### config.mk
export PLATFORM = ihp-sg13g2
export DESIGN_NAME = calc_controller
export DESIGN_NICKNAME = d
export VERILOG_FILES = /design/src/rtl/calc_pkg.sv /design/src/rtl/calc_operand_entry.sv /design/src/rtl/calc_controller.sv
export SDC_FILE = /design/constraint.sdc
export NUM_CORES = 1
export LEC_CHECK = 0
export ABC_AREA = 1
export BUFFER_PORTS_ARGS = -buffer_cell sg13g2_buf_2
export CORE_UTILIZATION = 50
export CTS_CLUSTER_SIZE = 6
export DETAILED_ROUTE_END_ITERATION = 10
export PLACE_DENSITY_LB_ADDON = 0.15
export SETUP_SLACK_MARGIN = 0.02
export SYNTH_ARGS = -nofsm -noshare
export SYNTH_HDL_FRONTEND = slang
export SYNTH_SLANG_ARGS = --single-unit
### constraint.sdc
create_clock -name clock -period 2.1 [get_ports clock]
set_input_delay 0.42 -clock clock [delete_from_list [all_inputs] [get_ports clock]]
set_output_delay 0.42 -clock clock [all_outputs]
set_load 0.02 [all_outputs]
### src/rtl/calc_pkg.sv
// Shared constants for the keypad calculator controller:
// widths, range limit, opcodes, key codes and FSM states.
`timescale 1ns/1ps
package calc_pkg;

   localparam int CALC_DIGITS = 3;
   localparam int CALC_OPW    = 11;
   localparam int CALC_RESW   = 21;
   localparam int CALC_LIMIT  = 999;

   localparam logic [1:0] OP_ADD = 2'b00;
   localparam logic [1:0] OP_SUB = 2'b01;
   localparam logic [1:0] OP_MUL = 2'b10;
   localparam logic [1:0] OP_DIV = 2'b11;

   localparam logic [4:0] KEY_ADD = 5'd10;
   localparam logic [4:0] KEY_SUB = 5'd11;
   localparam logic [4:0] KEY_MUL = 5'd12;
   localparam logic [4:0] KEY_DIV = 5'd13;
   localparam logic [4:0] KEY_EQ  = 5'd14;
   localparam logic [4:0] KEY_CLR = 5'd15;
   localparam logic [4:0] KEY_NEG = 5'd16;

   typedef enum logic [2:0] {
      ENTER_A,
      OP_WAIT,
      ENTER_B,
      COMPUTE,
      CAPTURE,
      SHOW,
      ERROR
   } state_t;

endpackage

### src/rtl/calc_operand_entry.sv
// Decimal operand accumulator: magnitude, digit count and sign.
// value is the operand as it will stand after this cycle's event.
`timescale 1ns/1ps
module calc_operand_entry
   import calc_pkg::*;
#(
   parameter int DIGITS = CALC_DIGITS,
   parameter int OPW    = CALC_OPW
)(
   input  logic                  clock,
   input  logic                  reset,
   input  logic                  clr,
   input  logic                  start,
   input  logic                  digit_en,
   input  logic                  negate,
   input  logic [3:0]            digit,
   output logic signed [OPW-1:0] value
);

   localparam int CW = $clog2(DIGITS + 1);
   localparam logic [CW-1:0] CMAX = CW'(DIGITS);

   logic [OPW-1:0] mag;
   logic [OPW-1:0] mag_n;
   logic [OPW-1:0] dext;
   logic [CW-1:0]  cnt;
   logic [CW-1:0]  cnt_n;
   logic           neg;
   logic           neg_n;

   assign dext = {{(OPW-4){1'b0}}, digit};

   always_comb begin
      mag_n = mag;
      cnt_n = cnt;
      neg_n = neg;
      if (clr) begin
         mag_n = '0;
         cnt_n = '0;
         neg_n = 1'b0;
      end else if (start) begin
         mag_n = dext;
         cnt_n = CW'(1);
         neg_n = 1'b0;
      end else begin
         if (digit_en && cnt != CMAX) begin
            mag_n = (mag << 3) + (mag << 1) + dext;
            cnt_n = cnt + CW'(1);
         end
         if (negate)
            neg_n = ~neg;
      end
   end

   assign value = neg_n ? -$signed(mag_n) : $signed(mag_n);

   always_ff @(posedge clock) begin
      if (reset) begin
         mag <= '0;
         cnt <= '0;
         neg <= 1'b0;
      end else begin
         mag <= mag_n;
         cnt <= cnt_n;
         neg <= neg_n;
      end
   end

endmodule

### src/rtl/calc_controller.sv
// Keypad sequencer feeding the calculator ALU and display mux.
// Define CALC_CHAIN_EN to let an operator in SHOW chain on the result.
`timescale 1ns/1ps
module calc_controller
   import calc_pkg::*;
#(
   parameter int DIGITS = CALC_DIGITS,
   parameter int OPW    = CALC_OPW,
   parameter int RESW   = CALC_RESW
)(
   input  logic                   clock,
   input  logic                   reset,
   input  logic                   key_valid,
   input  logic [4:0]             key_code,
   input  logic signed [RESW-1:0] alu_result,
   output logic signed [OPW-1:0]  regA,
   output logic signed [OPW-1:0]  regB,
   output logic [1:0]             opcode,
   output logic                   computestrobe,
   output logic signed [RESW-1:0] disp_value,
   output logic                   disp_is_result,
   output logic                   err,
   output logic                   busy
);

   state_t state;
   state_t state_n;

   logic signed [OPW-1:0]  ra_n;
   logic signed [OPW-1:0]  rb_n;
   logic [1:0]             op_n;
   logic signed [RESW-1:0] dv_n;
   logic                   dr_n;

   logic                   ent_clr;
   logic                   ent_start;
   logic                   ent_dig;
   logic                   ent_neg;
   logic signed [OPW-1:0]  ent_val;

   logic                   is_dig;
   logic                   is_op;
   logic                   is_eq;
   logic                   is_clr;
   logic                   is_neg;
   logic [1:0]             kop;

   assign is_dig = key_valid && key_code <= 5'd9;
   assign is_op  = key_valid && key_code >= KEY_ADD && key_code <= KEY_DIV;
   assign is_eq  = key_valid && key_code == KEY_EQ;
   assign is_clr = key_valid && key_code == KEY_CLR;
   assign is_neg = key_valid && key_code == KEY_NEG;
   // keys 10..13 map onto opcodes 00..11 by a 2-bit offset
   assign kop    = key_code[1:0] + 2'b10;

`ifdef CALC_CHAIN_EN
   localparam logic signed [RESW-1:0] LIM = RESW'(CALC_LIMIT);
   logic over;
   assign over = (disp_value > LIM) || (disp_value < -LIM);
`endif

   calc_operand_entry #(
      .DIGITS (DIGITS),
      .OPW    (OPW)
   ) u_entry (
      .clock    (clock),
      .reset    (reset),
      .clr      (ent_clr),
      .start    (ent_start),
      .digit_en (ent_dig),
      .negate   (ent_neg),
      .digit    (key_code[3:0]),
      .value    (ent_val)
   );

   always_comb begin
      state_n   = state;
      ra_n      = regA;
      rb_n      = regB;
      op_n      = opcode;
      dv_n      = disp_value;
      dr_n      = disp_is_result;
      ent_clr   = 1'b0;
      ent_start = 1'b0;
      ent_dig   = 1'b0;
      ent_neg   = 1'b0;
      if (is_clr) begin
         state_n = ENTER_A;
         ra_n    = '0;
         rb_n    = '0;
         op_n    = OP_ADD;
         dv_n    = '0;
         dr_n    = 1'b0;
         ent_clr = 1'b1;
      end else begin
         unique case (state)
            ENTER_A: begin
               ent_dig = is_dig;
               ent_neg = is_neg;
               if (is_dig || is_neg) begin
                  ra_n = ent_val;
                  dv_n = RESW'(ent_val);
               end else if (is_op) begin
                  op_n    = kop;
                  ent_clr = 1'b1;
                  state_n = OP_WAIT;
               end
            end
            OP_WAIT: begin
               ent_dig = is_dig;
               if (is_op) begin
                  op_n = kop;
               end else if (is_dig) begin
                  rb_n    = ent_val;
                  dv_n    = RESW'(ent_val);
                  state_n = ENTER_B;
               end
            end
            ENTER_B: begin
               ent_dig = is_dig;
               ent_neg = is_neg;
               if (is_dig || is_neg) begin
                  rb_n = ent_val;
                  dv_n = RESW'(ent_val);
               end else if (is_eq) begin
                  if (opcode == OP_DIV && regB == '0)
                     state_n = ERROR;
                  else
                     state_n = COMPUTE;
               end
            end
            COMPUTE: state_n = CAPTURE;
            CAPTURE: begin
               dv_n    = alu_result;
               dr_n    = 1'b1;
               state_n = SHOW;
            end
            SHOW: begin
               if (is_dig) begin
                  ent_start = 1'b1;
                  ra_n      = ent_val;
                  dv_n      = RESW'(ent_val);
                  dr_n      = 1'b0;
                  state_n   = ENTER_A;
               end
`ifdef CALC_CHAIN_EN
               else if (is_op) begin
                  if (over) begin
                     state_n = ERROR;
                  end else begin
                     ra_n    = OPW'(disp_value);
                     op_n    = kop;
                     dr_n    = 1'b0;
                     ent_clr = 1'b1;
                     state_n = OP_WAIT;
                  end
               end
`endif
            end
            ERROR: state_n = ERROR;
            default: state_n = ENTER_A;
         endcase
      end
   end

   always_ff @(posedge clock) begin
      if (reset) begin
         state          <= ENTER_A;
         regA           <= '0;
         regB           <= '0;
         opcode         <= OP_ADD;
         disp_value     <= '0;
         disp_is_result <= 1'b0;
      end else begin
         state          <= state_n;
         regA           <= ra_n;
         regB           <= rb_n;
         opcode         <= op_n;
         disp_value     <= dv_n;
         disp_is_result <= dr_n;
      end
   end

   assign computestrobe = state == COMPUTE;
   assign busy          = state == COMPUTE || state == CAPTURE;
   assign err           = state == ERROR;

endmodule

==> results.txt, run 1 <==
----------------------------------------------------
[Run status]
  Run status ... finished, violations left
  Violated checks ... fanout limit

[Placement]
  Standard cell area after detailed placement ... 0.00841 mm²
  Weighted congestion at the end of routability-driven global placement ... between 0.5 and 0.6
  Sum of net half-perimeters after detailed placement ... 12000 µm
  Worst slack at placement ... -0.278 ns
  Count of buffers from port buffering ... 77
  Cell count after placement ... 679

[Timing]
  Number of failing setup endpoints in the final timing report ... 0
  Post-route clock skew ... 0.00615 ns
  Setup slack after layout ... 0.0813 ns
  Final worst-path cycle share ... ~96%
  Upper clock frequency limit ... 0.495 GHz
  Final-report max-slew violation count ... 0
  Slew @ Worst Pin ... 0.261 ns
  Rel. slew slack ... 89.6%
  Min Clock Period, post-route ... 2.02 ns
  Unrepaired setup endpoints after global routing ... true
  Number of hold-slack violations in the final timing report ... 0
  Post-route setup TNS ... 0 ns
  Number of max-fanout violations in the final report ... 1

[Clock network]
  Maximum clock insertion buffer count ... 2
  Depth of the CTS H-tree ... 4
  Sink Count ... 63
  Clock tree from TritonCTS ... built
  Clock-pin slew of the registers on the worst-case setup and hold paths ... 0.03 ns
  Buffer cell driving the clock tree root ... buf_4
  Clock buffers created by TritonCTS ... 17
  Skew-Pair Late Insertion Delay ... 0.33 ns

[GRT]
  First-pass GRT wire length ... 23400 µm
  Vias in the first global route ... about 3800
  Number of antenna violations at the first check in global routing ... 0
  Remaining Overflow, GRT ... 0
  Largest net degree at the start of global routing ... 17
  Tot GR Track Use ... 9.07%

[Power and ir drop]
  Power consumption ... 4.25 mW
  Part of the total power dissipated in sequential elements ... a little under half
  Net switching component of the power ... 1.22 mW
  Logic gate share of total power ... a little under a third
  Power Internal ... 3.04 mW
  Highest ir drop seen on vdd ... 8960 µV
  Part of the power in the clock network ... 21.2%
  Sw frac ... 28.6%
  Power density relative to cell area ... approximately 470 mW/mm²
  Leakage power total ... 296 nW

[Logic synthesis]
  Post-synthesis mux area share ... 0%
  Most common flop cell mapped by yosys ... dfrbpq_1
  Synthesis warning total ... 1
  Number of library cell types mapped by synthesis ... 30
  Number of instances in the synthesized netlist ... around 450
  Top cell type by total area after synthesis ... dfrbpq_1
  Sequential area share after synthesis ... 46.4%
  Synthesized area divided by synthesized cell count ... 14.7 µm²
  Dominant combinational cell family by area after synthesis ... simple AND/OR/NAND/NOR gates
  Total standard cell area after synthesis ... around 0.0066 mm²
  Yosys reg bits ... 63
  Share of synthesized cell area in and, or, nand and nor gates ... between 20% and 30%
  Synthesized-area fraction occupied by ao, oa, aoi and oai cells ... 17.7%
  Synthesized-area fraction occupied by xor and xnor cells ... 6.99%
  Top cells by area, synth ... dfrbpq_1 46%, a21oi_1 7.8%, nand2_1 6.9%
  Area share of the largest cell type after synthesis ... 46.4%

[Setup path]
  Source of the critical timing path ... key_code[1]
  Number of cells on the critical path ... 23
  Cell class contributing the biggest share of worst-path delay ... simple AND/OR/NAND/NOR gates
  Endpoint of the worst setup timing path ... disp_value[16]
  Cell chain of the critical path ... buf_2, buf_1, nand2_1, nor2_2, nand3_1, nand2_2, inv_2, o21ai_1, nand2b_1, nand3_1, nor2_2, nand2_2, nor2b_2, nand2_2, nor2b_2, nand2_2, nand2_2, nand2_2, nand2_2, nand3_1, buf_4, buf_16, a21oi_2
  Buffer and inverter count on the worst path ... 5
  Internal reg-to-reg setup slack ... around 0.09 ns
  CP Capture Type ... flop
  Startpoint class of the critical path ... input port
  Crit Reg-Reg Endpoint ... disp_value[16]
  Worst endpoint data arrival time ... around 2.2 ns
  Cell mode on critical path ... nand2_2
  Critical path start-end classification ... in -> reg
  Maximum fanout along the worst path ... 8
  Slowest Stage Delay on Critical Path ... 0.15 ns
  R2R Path Start ... state[0]
  Library cell contributing the largest single delay on the critical path ... nand3_1
  Required time reported for the critical path endpoint ... 2.30 ns
  Worst r2r path cells ... 22

[Layout]
  Filler-free cell count of the finished design ... 716
  Finished layout cell area ... between 0.009 and 0.01 mm²
  Filler Cells Inserted ... 649
  Leading cell type in the layout, fill and taps excluded ... buf_1
  Antenna Diode Count ... 0
  Share of cells above drive strength 1 ... a little under a quarter
  Commonest non-fill, non-tap cells in the layout ... 116 x buf_1, 81 x buf_2, 63 x tiehi, 58 x dfrbpq_1, 56 x a21oi_1
  Area added between synthesis and finish ... 37.5%
  Net total in the final layout ... 746

[Detailed routing]
  Antenna Violating Nets Remaining ... 0
  Vias per Instance ... 5.32
  Number of DRC markers in iteration 0 ... 216
  Detailed Routing Iterations Pass 1 ... 4
  Final wirelength ... 15000 µm
  Post-route DRC violation count ... 0
  Wire per inst ... 21.0 µm
  Number of vias in the routed layout ... 3809

[Floorplanning]
  Effective utilization at floorplan ... between 50 and 60%
  Placeable core region ... roughly 0.013 mm²
  Vert. Die Dim ... 150 µm
  Standard-cell rows ... 30
  Chip width ... 150 µm
  Count of inserted tapcells ... 0
  Number of top-level pins ... 78
  Die area ... 0.0226 mm²

[Hold path]
  Hold/Removal Path Class ... in -> reg

[Flow run]
  Number of maximum-capacitance violations ... 0

----------------------------------------------------
worst reg2reg max path, delay by kind of cell (launching register included):
family / cells / stage delay [ns]
simple gates: 15 / 1.11
buf+inv: 4 / 0.33
compound gates: 3 / 0.25
flops: 1 / 0.20
cell families after synthesis:
| family | after synthesis |
|---|---|
| other | 1 |
| and+or+nand+nor | 181 |
| AOI/OAI and AO/OA | 122 |
| xor gates and xnor gates | 32 |
| DFF | 63 |
| buffers and inverters | 54 |
cells in the mapped netlist, types with 2 or more instances:
master and n:
xor2_1 10, nand2_1 63, buf_2 2, nand3_1 21, nand2b_1 11, nor4_1 8, nor3_1 8, nand2_2 11
a21oi_2 11, buf_8 2, a21oi_1 57, buf_4 2, dfrbpq_1 63, nor2b_2 3, xnor2_1 22, a22oi_1 4
o21ai_1 49, inv_2 2, inv_1 30, and2_1 7, buf_1 15, nor2_2 3, nor2_1 42
area by class of cell:
| class | instances | area, µm² | share of cell area [%] |
|---|---|---|---|
| repair buffers | 204 | 1760 | 19.2 |
| multi-input cells | 335 | 3230 | 35.4 |
| clock buffers | 17 | 392 | 4.29 |
| tie cells | 63 | 457 | 5.00 |
| clock inverters | 1 | 5.44 | 0.0595 |
| flip-flops and latches | 63 | 3100 | 33.9 |
| inverters | 33 | 200 | 2.18 |
metal layers:
layer / wire length (µm) / share of wire, % / GRT usage [%] / up-vias
Metal1: - / - / - / 2023
Metal2: 8180 / 54 / 23.0 / 1674
Metal3: 6280 / 42 / 14.1 / 112
Metal4: 572 / 3.8 / 0.143 / 0
Metal5: 0 / 0 / 0 / -
state kept, by name, indices dropped and copies added (netlist names):
| signal | cells |
|---|---|
| disp_value | 21 |
| regA | 11 |
| regB | 11 |
| u_entry.mag | 11 |
| state | 3 |
| opcode | 2 |
| u_entry.cnt | 2 |
| disp_is_result | 1 |
| u_entry.neg | 1 |
worst min path at each step:
stage | cells past startpoint | end | from
2_1_floorplan | 2 | u_entry.cnt[1] | u_entry.cnt[1]
3_3_place_gp | 2 | u_entry.cnt[1] | u_entry.cnt[1]
3_5_place_dp | 2 | u_entry.cnt[1] | u_entry.cnt[1]
4_1_cts | 2 | u_entry.mag[2] | reset
5_1_grt | 2 | u_entry.mag[2] | reset
6_report | 2 | u_entry.mag[0] | reset
power by group through the flow:
stage	logic [mW]	clock network, mW	registers (mW)
after floorplan	0.685	0	2.10
after global placement	1.18	0	2.03
after detailed placement	1.21	0	2.04
after CTS	1.24	0.916	2.02
after global routing	1.47	0.965	2.04
final	1.33	0.903	2.02
metrics by stage:
stage                     hold WS (ns)  utilization [%]
after global placement           0.277             64.7
after CTS                        0.255             68.1
after detailed placement         0.289             64.7
final                            0.260             70.3
after global routing             0.253             70.3
after floorplan                  0.265                -
repair_timing:
| item | 4_1_cts | 5_1_grt |
|---|---|---|
| endpoints found under the hold margin | 0 | 0 |
| pin swaps | 3 | 19 |
| setup endpoints to repair | 9 | 25 |
| setup buffers | 3 | 16 |
| gates resized for setup | 4 | 30 |
| hold buffers | 0 | 0 |
Power figures use the tool's default switching activity.
==> inputs of run 2 (changes only) <==
--- a/config.mk
+++ b/config.mk
@@ -7,6 +7,7 @@
 export LEC_CHECK = 0
 export ABC_AREA = 1
 export BUFFER_PORTS_ARGS = -buffer_cell sg13g2_buf_2
+export CORE_MARGIN = 35
 export CORE_UTILIZATION = 50
 export CTS_CLUSTER_SIZE = 6
 export DETAILED_ROUTE_END_ITERATION = 10
==> results.txt, run 2 (synthesized netlist as in run 1, its figures left out) <==
----------------------------------------------------
[Power and ir drop]
  Highest ir drop seen on vdd ... 6100 µV
  Power density relative to cell area ... ~470 mW/mm²
  Leakage power total ... between 200 and 300 nW

[Layout]
  Max reg flops ... 21
  Net total in the final layout ... 737
  Area added between synthesis and finish ... 35.8%
  Share of cells above drive strength 1 ... 22.3%
  Antenna Diode Count ... 0
  Commonest non-fill, non-tap cells in the layout ... 103 x buf_1, 86 x buf_2, 63 x tiehi, 58 x nand2_1, 58 x dfrbpq_1
  Finished layout cell area ... 0.00903 mm²
  Register with the most flip-flops ... disp_value
  Leading cell type in the layout, fill and taps excluded ... buf_1

[Detailed routing]
  Antenna Violating Nets Remaining ... 0
  Final wirelength ... 16900 µm
  Post-route DRC violation count ... 0
  Number of DRC markers in iteration 0 ... 133
  Detailed Routing Iterations Pass 1 ... 4
  Wire per inst ... roughly 24 µm
  Vias per Instance ... 5.28
  Number of vias in the routed layout ... 3732

[Placement]
  Weighted congestion at the end of routability-driven global placement ... 0.525
  Standard cell area after detailed placement ... roughly 0.0084 mm²
  Count of buffers from port buffering ... 77
  Sum of net half-perimeters after detailed placement ... 13800 µm

[Hold path]
  Hold/Removal Path Class ... in -> reg

[Timing]
  Number of failing setup endpoints in the final timing report ... 0
  Final worst-path cycle share ... 95.9%
  Number of max-fanout violations in the final report ... 1
  Rel. slew slack ... 90.6%
  Unrepaired setup endpoints after global routing ... true
  Upper clock frequency limit ... approximately 0.5 GHz
  Hold_ws ... 0.257 ns
  Post-route clock skew ... 0.00357 ns
  Post-route setup TNS ... 0 ns
  Slew @ Worst Pin ... 0.236 ns
  Min Clock Period, post-route ... 2.01 ns
  Final-report max-slew violation count ... 0
  Number of hold-slack violations in the final timing report ... 0

[Clock network]
  Hold-fix buffers at CTS ... 0
  Depth of the CTS H-tree ... 4
  Skew-Pair Late Insertion Delay ... 0.33 ns
  Clock buffers created by TritonCTS ... 17
  Clock tree from TritonCTS ... built
  Maximum clock insertion buffer count ... 2
  Clock-pin slew of the registers on the worst-case setup and hold paths ... 0.03 ns
  Buffer cell driving the clock tree root ... buf_4
  Sink Count ... 63

[Floorplanning]
  Vert. Die Dim ... 185 µm
  Placeable core region ... approximately 0.013 mm²
  Standard-cell rows ... 29
  Number of top-level pins ... 78
  Effective utilization at floorplan ... 52.6%
  Count of inserted tapcells ... 0
  Chip width ... 185 µm
  Die area ... 0.0343 mm²

[Run status]
  Violated checks ... fanout limit
  Run status ... finished, violations left

[GRT]
  Vias in the first global route ... 3858
  First-pass GRT wire length ... 25100 µm
  Metal4 usage in global routing ... 0.0386%
  Metal3 Usage GRT ... 10.4%
  Largest net degree at the start of global routing ... 17
  Tot GR Track Use ... ~6.5%
  Number of antenna violations at the first check in global routing ... 0
  Global routing's busiest layer ... Metal2
  Global Route Metal2 Usage ... 16.2%
  Remaining Overflow, GRT ... 0

[Setup path]
  Worst endpoint data arrival time ... roughly 2.2 ns
  CP Capture Type ... flop
  Startpoint class of the critical path ... flop
  Critical path start-end classification ... reg -> reg
  Maximum fanout along the worst path ... 7
  Required time reported for the critical path endpoint ... 2.31 ns
  Internal reg-to-reg setup slack ... about 0.086 ns

[Flow run]
  Number of maximum-capacitance violations ... 0

----------------------------------------------------
-- run 2: power by group --
group | switching [mW] | internal [mW]
combinational | 0.807 | 0.540
sequential | 0.102 | 1.93
clock | 0.330 | 0.574
-- run 2: worst max-delay path, cell delays in order (launching register included) --
cell and delay, ns:
dfrbpq_2 0.22, inv_4 0.04, nor3_2 0.12, inv_2 0.06
a21oi_2 0.08, nand2_2 0.13, nand2_2 0.07, o21ai_1 0.10
nand2_2 0.06, nand3_1 0.13, nor2_2 0.10, nand2_2 0.06
nor2b_2 0.06, nand2_2 0.06, nor2b_2 0.06, nand2_2 0.07
nand2_2 0.05, nand2_2 0.05, nand2_2 0.04, nand3_1 0.08
buf_4 0.12, buf_16 0.08, a21oi_2 0.06
-- run 2: area by class of cell --
cell class                      instances  area (µm²)
Tie cell                               63         457
Timing Repair Buffer                  195        1680
Multi-Input combinational cell        335        3190
Clock inverter                          1        5.44
Clock buffer                           17         392
Inverter                               33         207
Fill cell                             637        3600
Sequential cell                        63        3100
-- run 2: repair_timing --
action	CTS	global route
endpoints found under the setup margin	10	20
gates resized for setup	1	22
setup buffers	0	15
pin swaps	0	15
-- run 2: final timing paths --
check / start / to / cells past startpoint
max: state[0] / disp_value[10] / 22
min reg2reg: u_entry.cnt[1] / u_entry.cnt[1] / 2
min: reset / u_entry.mag[3] / 2
max reg2reg: state[0] / disp_value[10] / 22
-- run 2: per-stage QoR --
stage          worst slack (ns)  power, mW  instances  utilization, %
6_report                 0.0863       4.28        707            71.5
5_1_grt                 -0.0683       4.51        707            71.5
4_1_cts                  0.0222       4.21        692            69.8
3_5_place_dp             -0.239       3.30        674            66.6
3_3_place_gp             -0.174       3.26        674            66.6
2_1_floorplan           -0.0577       2.79        515               -
-- run 2: layer usage --
layer   share of wire [%]  routed length, µm  vias up
Metal1                  -                  -     2008
Metal2                 55               9300     1640
Metal3                 42               7060       84
Metal4                3.0                505        0
Metal5                  0                  0        -
==> inputs of run 3 (changes only) <==
--- a/config.mk
+++ b/config.mk
@@ -5,7 +5,7 @@
 export SDC_FILE = /design/constraint.sdc
 export NUM_CORES = 1
 export LEC_CHECK = 0
-export ABC_AREA = 1
+export ABC_AREA = 0
 export BUFFER_PORTS_ARGS = -buffer_cell sg13g2_buf_2
 export CORE_MARGIN = 35
 export CORE_UTILIZATION = 50
==> results.txt, run 3 <==
----------------------------------------------------
[Flow run]
  Number of maximum-capacitance violations ... 0

[Clock network]
  Skew-Pair Late Insertion Delay ... 0.33 ns
  Buffer cell driving the clock tree root ... buf_4
  Clock buffers created by TritonCTS ... 17
  Sink Count ... between 60 and 70
  Clock-pin slew of the registers on the worst-case setup and hold paths ... 0.03 ns
  Clock tree from TritonCTS ... built
  Depth of the CTS H-tree ... 4
  Maximum clock insertion buffer count ... 2

[Placement]
  Count of buffers from port buffering ... 77
  Weighted congestion at the end of routability-driven global placement ... roughly 0.53
  Sum of net half-perimeters after detailed placement ... 18700 µm

[Logic synthesis]
  Synthesized area divided by synthesized cell count ... ~14 µm²
  Total standard cell area after synthesis ... 0.00837 mm²
  Dominant combinational cell family by area after synthesis ... simple AND/OR/NAND/NOR gates
  Share of synthesized cell area in and, or, nand and nor gates ... 31.1%
  Area share of the largest cell type after synthesis ... 36.9%
  Synthesized-area fraction occupied by ao, oa, aoi and oai cells ... 17.9%
  Most numerous cell in the Yosys netlist ... nand2_1
  Yosys reg bits ... 63
  Synthesized-area fraction occupied by xor and xnor cells ... 3.99%
  Post-synthesis mux area share ... under 10%
  Number of instances in the synthesized netlist ... just over 600
  Synthesis warning total ... 1
  Number of library cell types mapped by synthesis ... 38
  Top cells by area, synth ... dfrbpq_1 37%, nand2_1 5.6%, a221oi_1 5.5%
  Top cell type by total area after synthesis ... dfrbpq_1
  Synth cell count leaders ... 65 x nand2_1, 64 x nor2_1, 63 x dfrbpq_1
  Sequential area share after synthesis ... 36.9%
  Most common flop cell mapped by yosys ... dfrbpq_1

[Timing]
  Post-route clock skew ... 0.0139 ns
  Post-route setup TNS ... -0.104 ns
  Setup slack after layout ... -0.0150 ns
  Upper clock frequency limit ... 0.473 GHz
  Unrepaired setup endpoints after global routing ... true
  Final worst-path cycle share ... 101%
  Rel. slew slack ... 87.3%
  Number of failing setup endpoints in the final timing report ... 10
  Number of hold-slack violations in the final timing report ... 0
  Min Clock Period, post-route ... 2.11 ns
  Slew @ Worst Pin ... around 0.32 ns
  Final-report max-slew violation count ... 0
  Number of max-fanout violations in the final report ... 1
  Hold_ws ... 0.275 ns

[Detailed routing]
  Routed length on Metal2 ... 11600 µm
  Antenna Violating Nets Remaining ... 0
  Metal4 WL ... roughly 1300 µm
  Detailed Routing Iterations Pass 1 ... 5
  Number of vias in the routed layout ... between 5000 and 6000
  Number of DRC markers in iteration 0 ... 397
  Vias per Instance ... between 5 and 6
  Wire per inst ... 25.1 µm
  Post-route DRC violation count ... 0
  Routed Metal3 length ... 9870 µm
  Final wirelength ... 22800 µm

[Layout]
  Area added between synthesis and finish ... 32.4%
  Commonest non-fill, non-tap cells in the layout ... 162 x buf_1, 109 x buf_2, 63 x nand2_1, 63 x tiehi, 62 x nor2_1
  Net total in the final layout ... 939
  Share of cells above drive strength 1 ... 18.2%
  Filler Cells Inserted ... 843
  Final Util ... 68.8%
  Antenna Diode Count ... 0
  Leading cell type in the layout, fill and taps excluded ... buf_1
  Max reg flops ... 21
  Register with the most flip-flops ... disp_value

[Floorplanning]
  Number of top-level pins ... 78
  Effective utilization at floorplan ... slightly above 50%
  Count of inserted tapcells ... 0
  Standard-cell rows ... 33
  Die area ... 0.0398 mm²
  Vert. Die Dim ... 199 µm
  Placeable core region ... 0.0161 mm²
  Chip width ... 199 µm

[Power and ir drop]
  Power consumption ... between 2 and 3 mW
  Leakage power total ... 370 nW
  Highest ir drop seen on vdd ... 5500 µV
  Power density relative to cell area ... 267 mW/mm²

[Setup path]
  Worst endpoint data arrival time ... 2.32 ns
  Worst r2r path cells ... 13
  R2R Path Start ... u_entry.mag[1]
  Internal reg-to-reg setup slack ... -0.01 ns
  Required time reported for the critical path endpoint ... 2.31 ns
  Source of the critical timing path ... u_entry.mag[1]
  Critical path start-end classification ... reg -> reg
  Startpoint class of the critical path ... flop
  Endpoint of the worst setup timing path ... disp_value[12]
  Crit Reg-Reg Endpoint ... disp_value[12]
  Maximum fanout along the worst path ... 8
  CP Capture Type ... flop

[GRT]
  Remaining Overflow, GRT ... 0
  Tot GR Track Use ... 7.44%
  Number of antenna violations at the first check in global routing ... 0
  Vias in the first global route ... 5121
  First-pass GRT wire length ... between 30000 and 40000 µm
  Largest net degree at the start of global routing ... 17

[Hold path]
  Hold/Removal Path Class ... in -> reg

[Run status]
  Violated checks ... fanout limit, setup timing
  Run status ... finished, violations left

----------------------------------------------------
## run 3: cell count changes after synthesis, moves of 6 or more
cell      before  now
a221oi_1       0   32
buf_1         15   39
nor2_1        42   64
a21oi_1       57   40
nor3_1         8   22
and2_1         7   20
a21o_1         1   13
nand4_1        1   12
nor2b_1        1   12
a21oi_2       11    1
mux2_1         0   10
or2_1          1    9
and3_1         0    6
buf_2          2    8
## run 3: worst min path at each step
stage,end,startpoint,cells after the start
floorplan,u_entry.cnt[1],u_entry.cnt[1],2
global placement,regA[7],regA[7],2
detailed placement,regA[7],regA[7],2
CTS,u_entry.mag[6],reset,2
global route,u_entry.mag[10],reset,2
finish,u_entry.mag[6],reset,2
## run 3: cell families after synthesis
group | after synthesis
AOI/OAI and AO/OA | 139
muxes | 11
and+or+nand+nor | 290
xor gates and xnor gates | 23
DFF | 63
buffers and inverters | 80
other | 1
## run 3: critical path, stage by stage (launching register included)
cell,delay [ns]
dfrbpq_2,0.23
a21o_1,0.12
a221oi_1,0.07
buf_2,0.11
a221oi_1,0.21
or3_1,0.22
buf_2,0.11
nor4_2,0.03
a221oi_1,0.22
a21oi_1,0.11
o21ai_1,0.16
mux2_2,0.26
buf_8,0.11
nand2_2,0.03
## run 3: timing repair
item	in CTS	in global routing
hold buffers	0	0
setup buffers	5	8
resized for setup	5	18
endpoints found under the setup margin	16	26
pin swaps	3	21
## run 3: where the power goes
part           total (mW)  internal, mW  switching, mW
combinational       0.360         0.149          0.211
sequential           1.68          1.66         0.0135
clock               0.929         0.574          0.355
total                2.96          2.39          0.579
## run 3: through the flow
stage	instance area, µm²	setup WS [ns]	cells
floorplan	8850	-0.103	669
global placement	10500	-0.305	878
detailed placement	10500	-0.414	878
CTS	10900	0.0224	901
global route	11100	-0.120	909
finish	11100	-0.0150	909
## run 3: area by class of cell
type | count | area (µm²) | area share [%]
tie | 63 | 457 | 4.12
timing repair buffer | 275 | 2270 | 20.5
clock buffer | 17 | 392 | 3.53
clock inverter | 1 | 5.44 | 0.0491
sequential | 63 | 3090 | 27.9
multi-input combinational | 463 | 4720 | 42.6
inverter | 27 | 147 | 1.33
## run 3: routing by layer
layer,vias up,global-route usage (%),share of wire (%)
Metal5,-,0,0.092
Metal4,3,0.155,5.7
Metal3,213,11.7,43
Metal2,2414,18.6,51
Metal1,2718,-,-
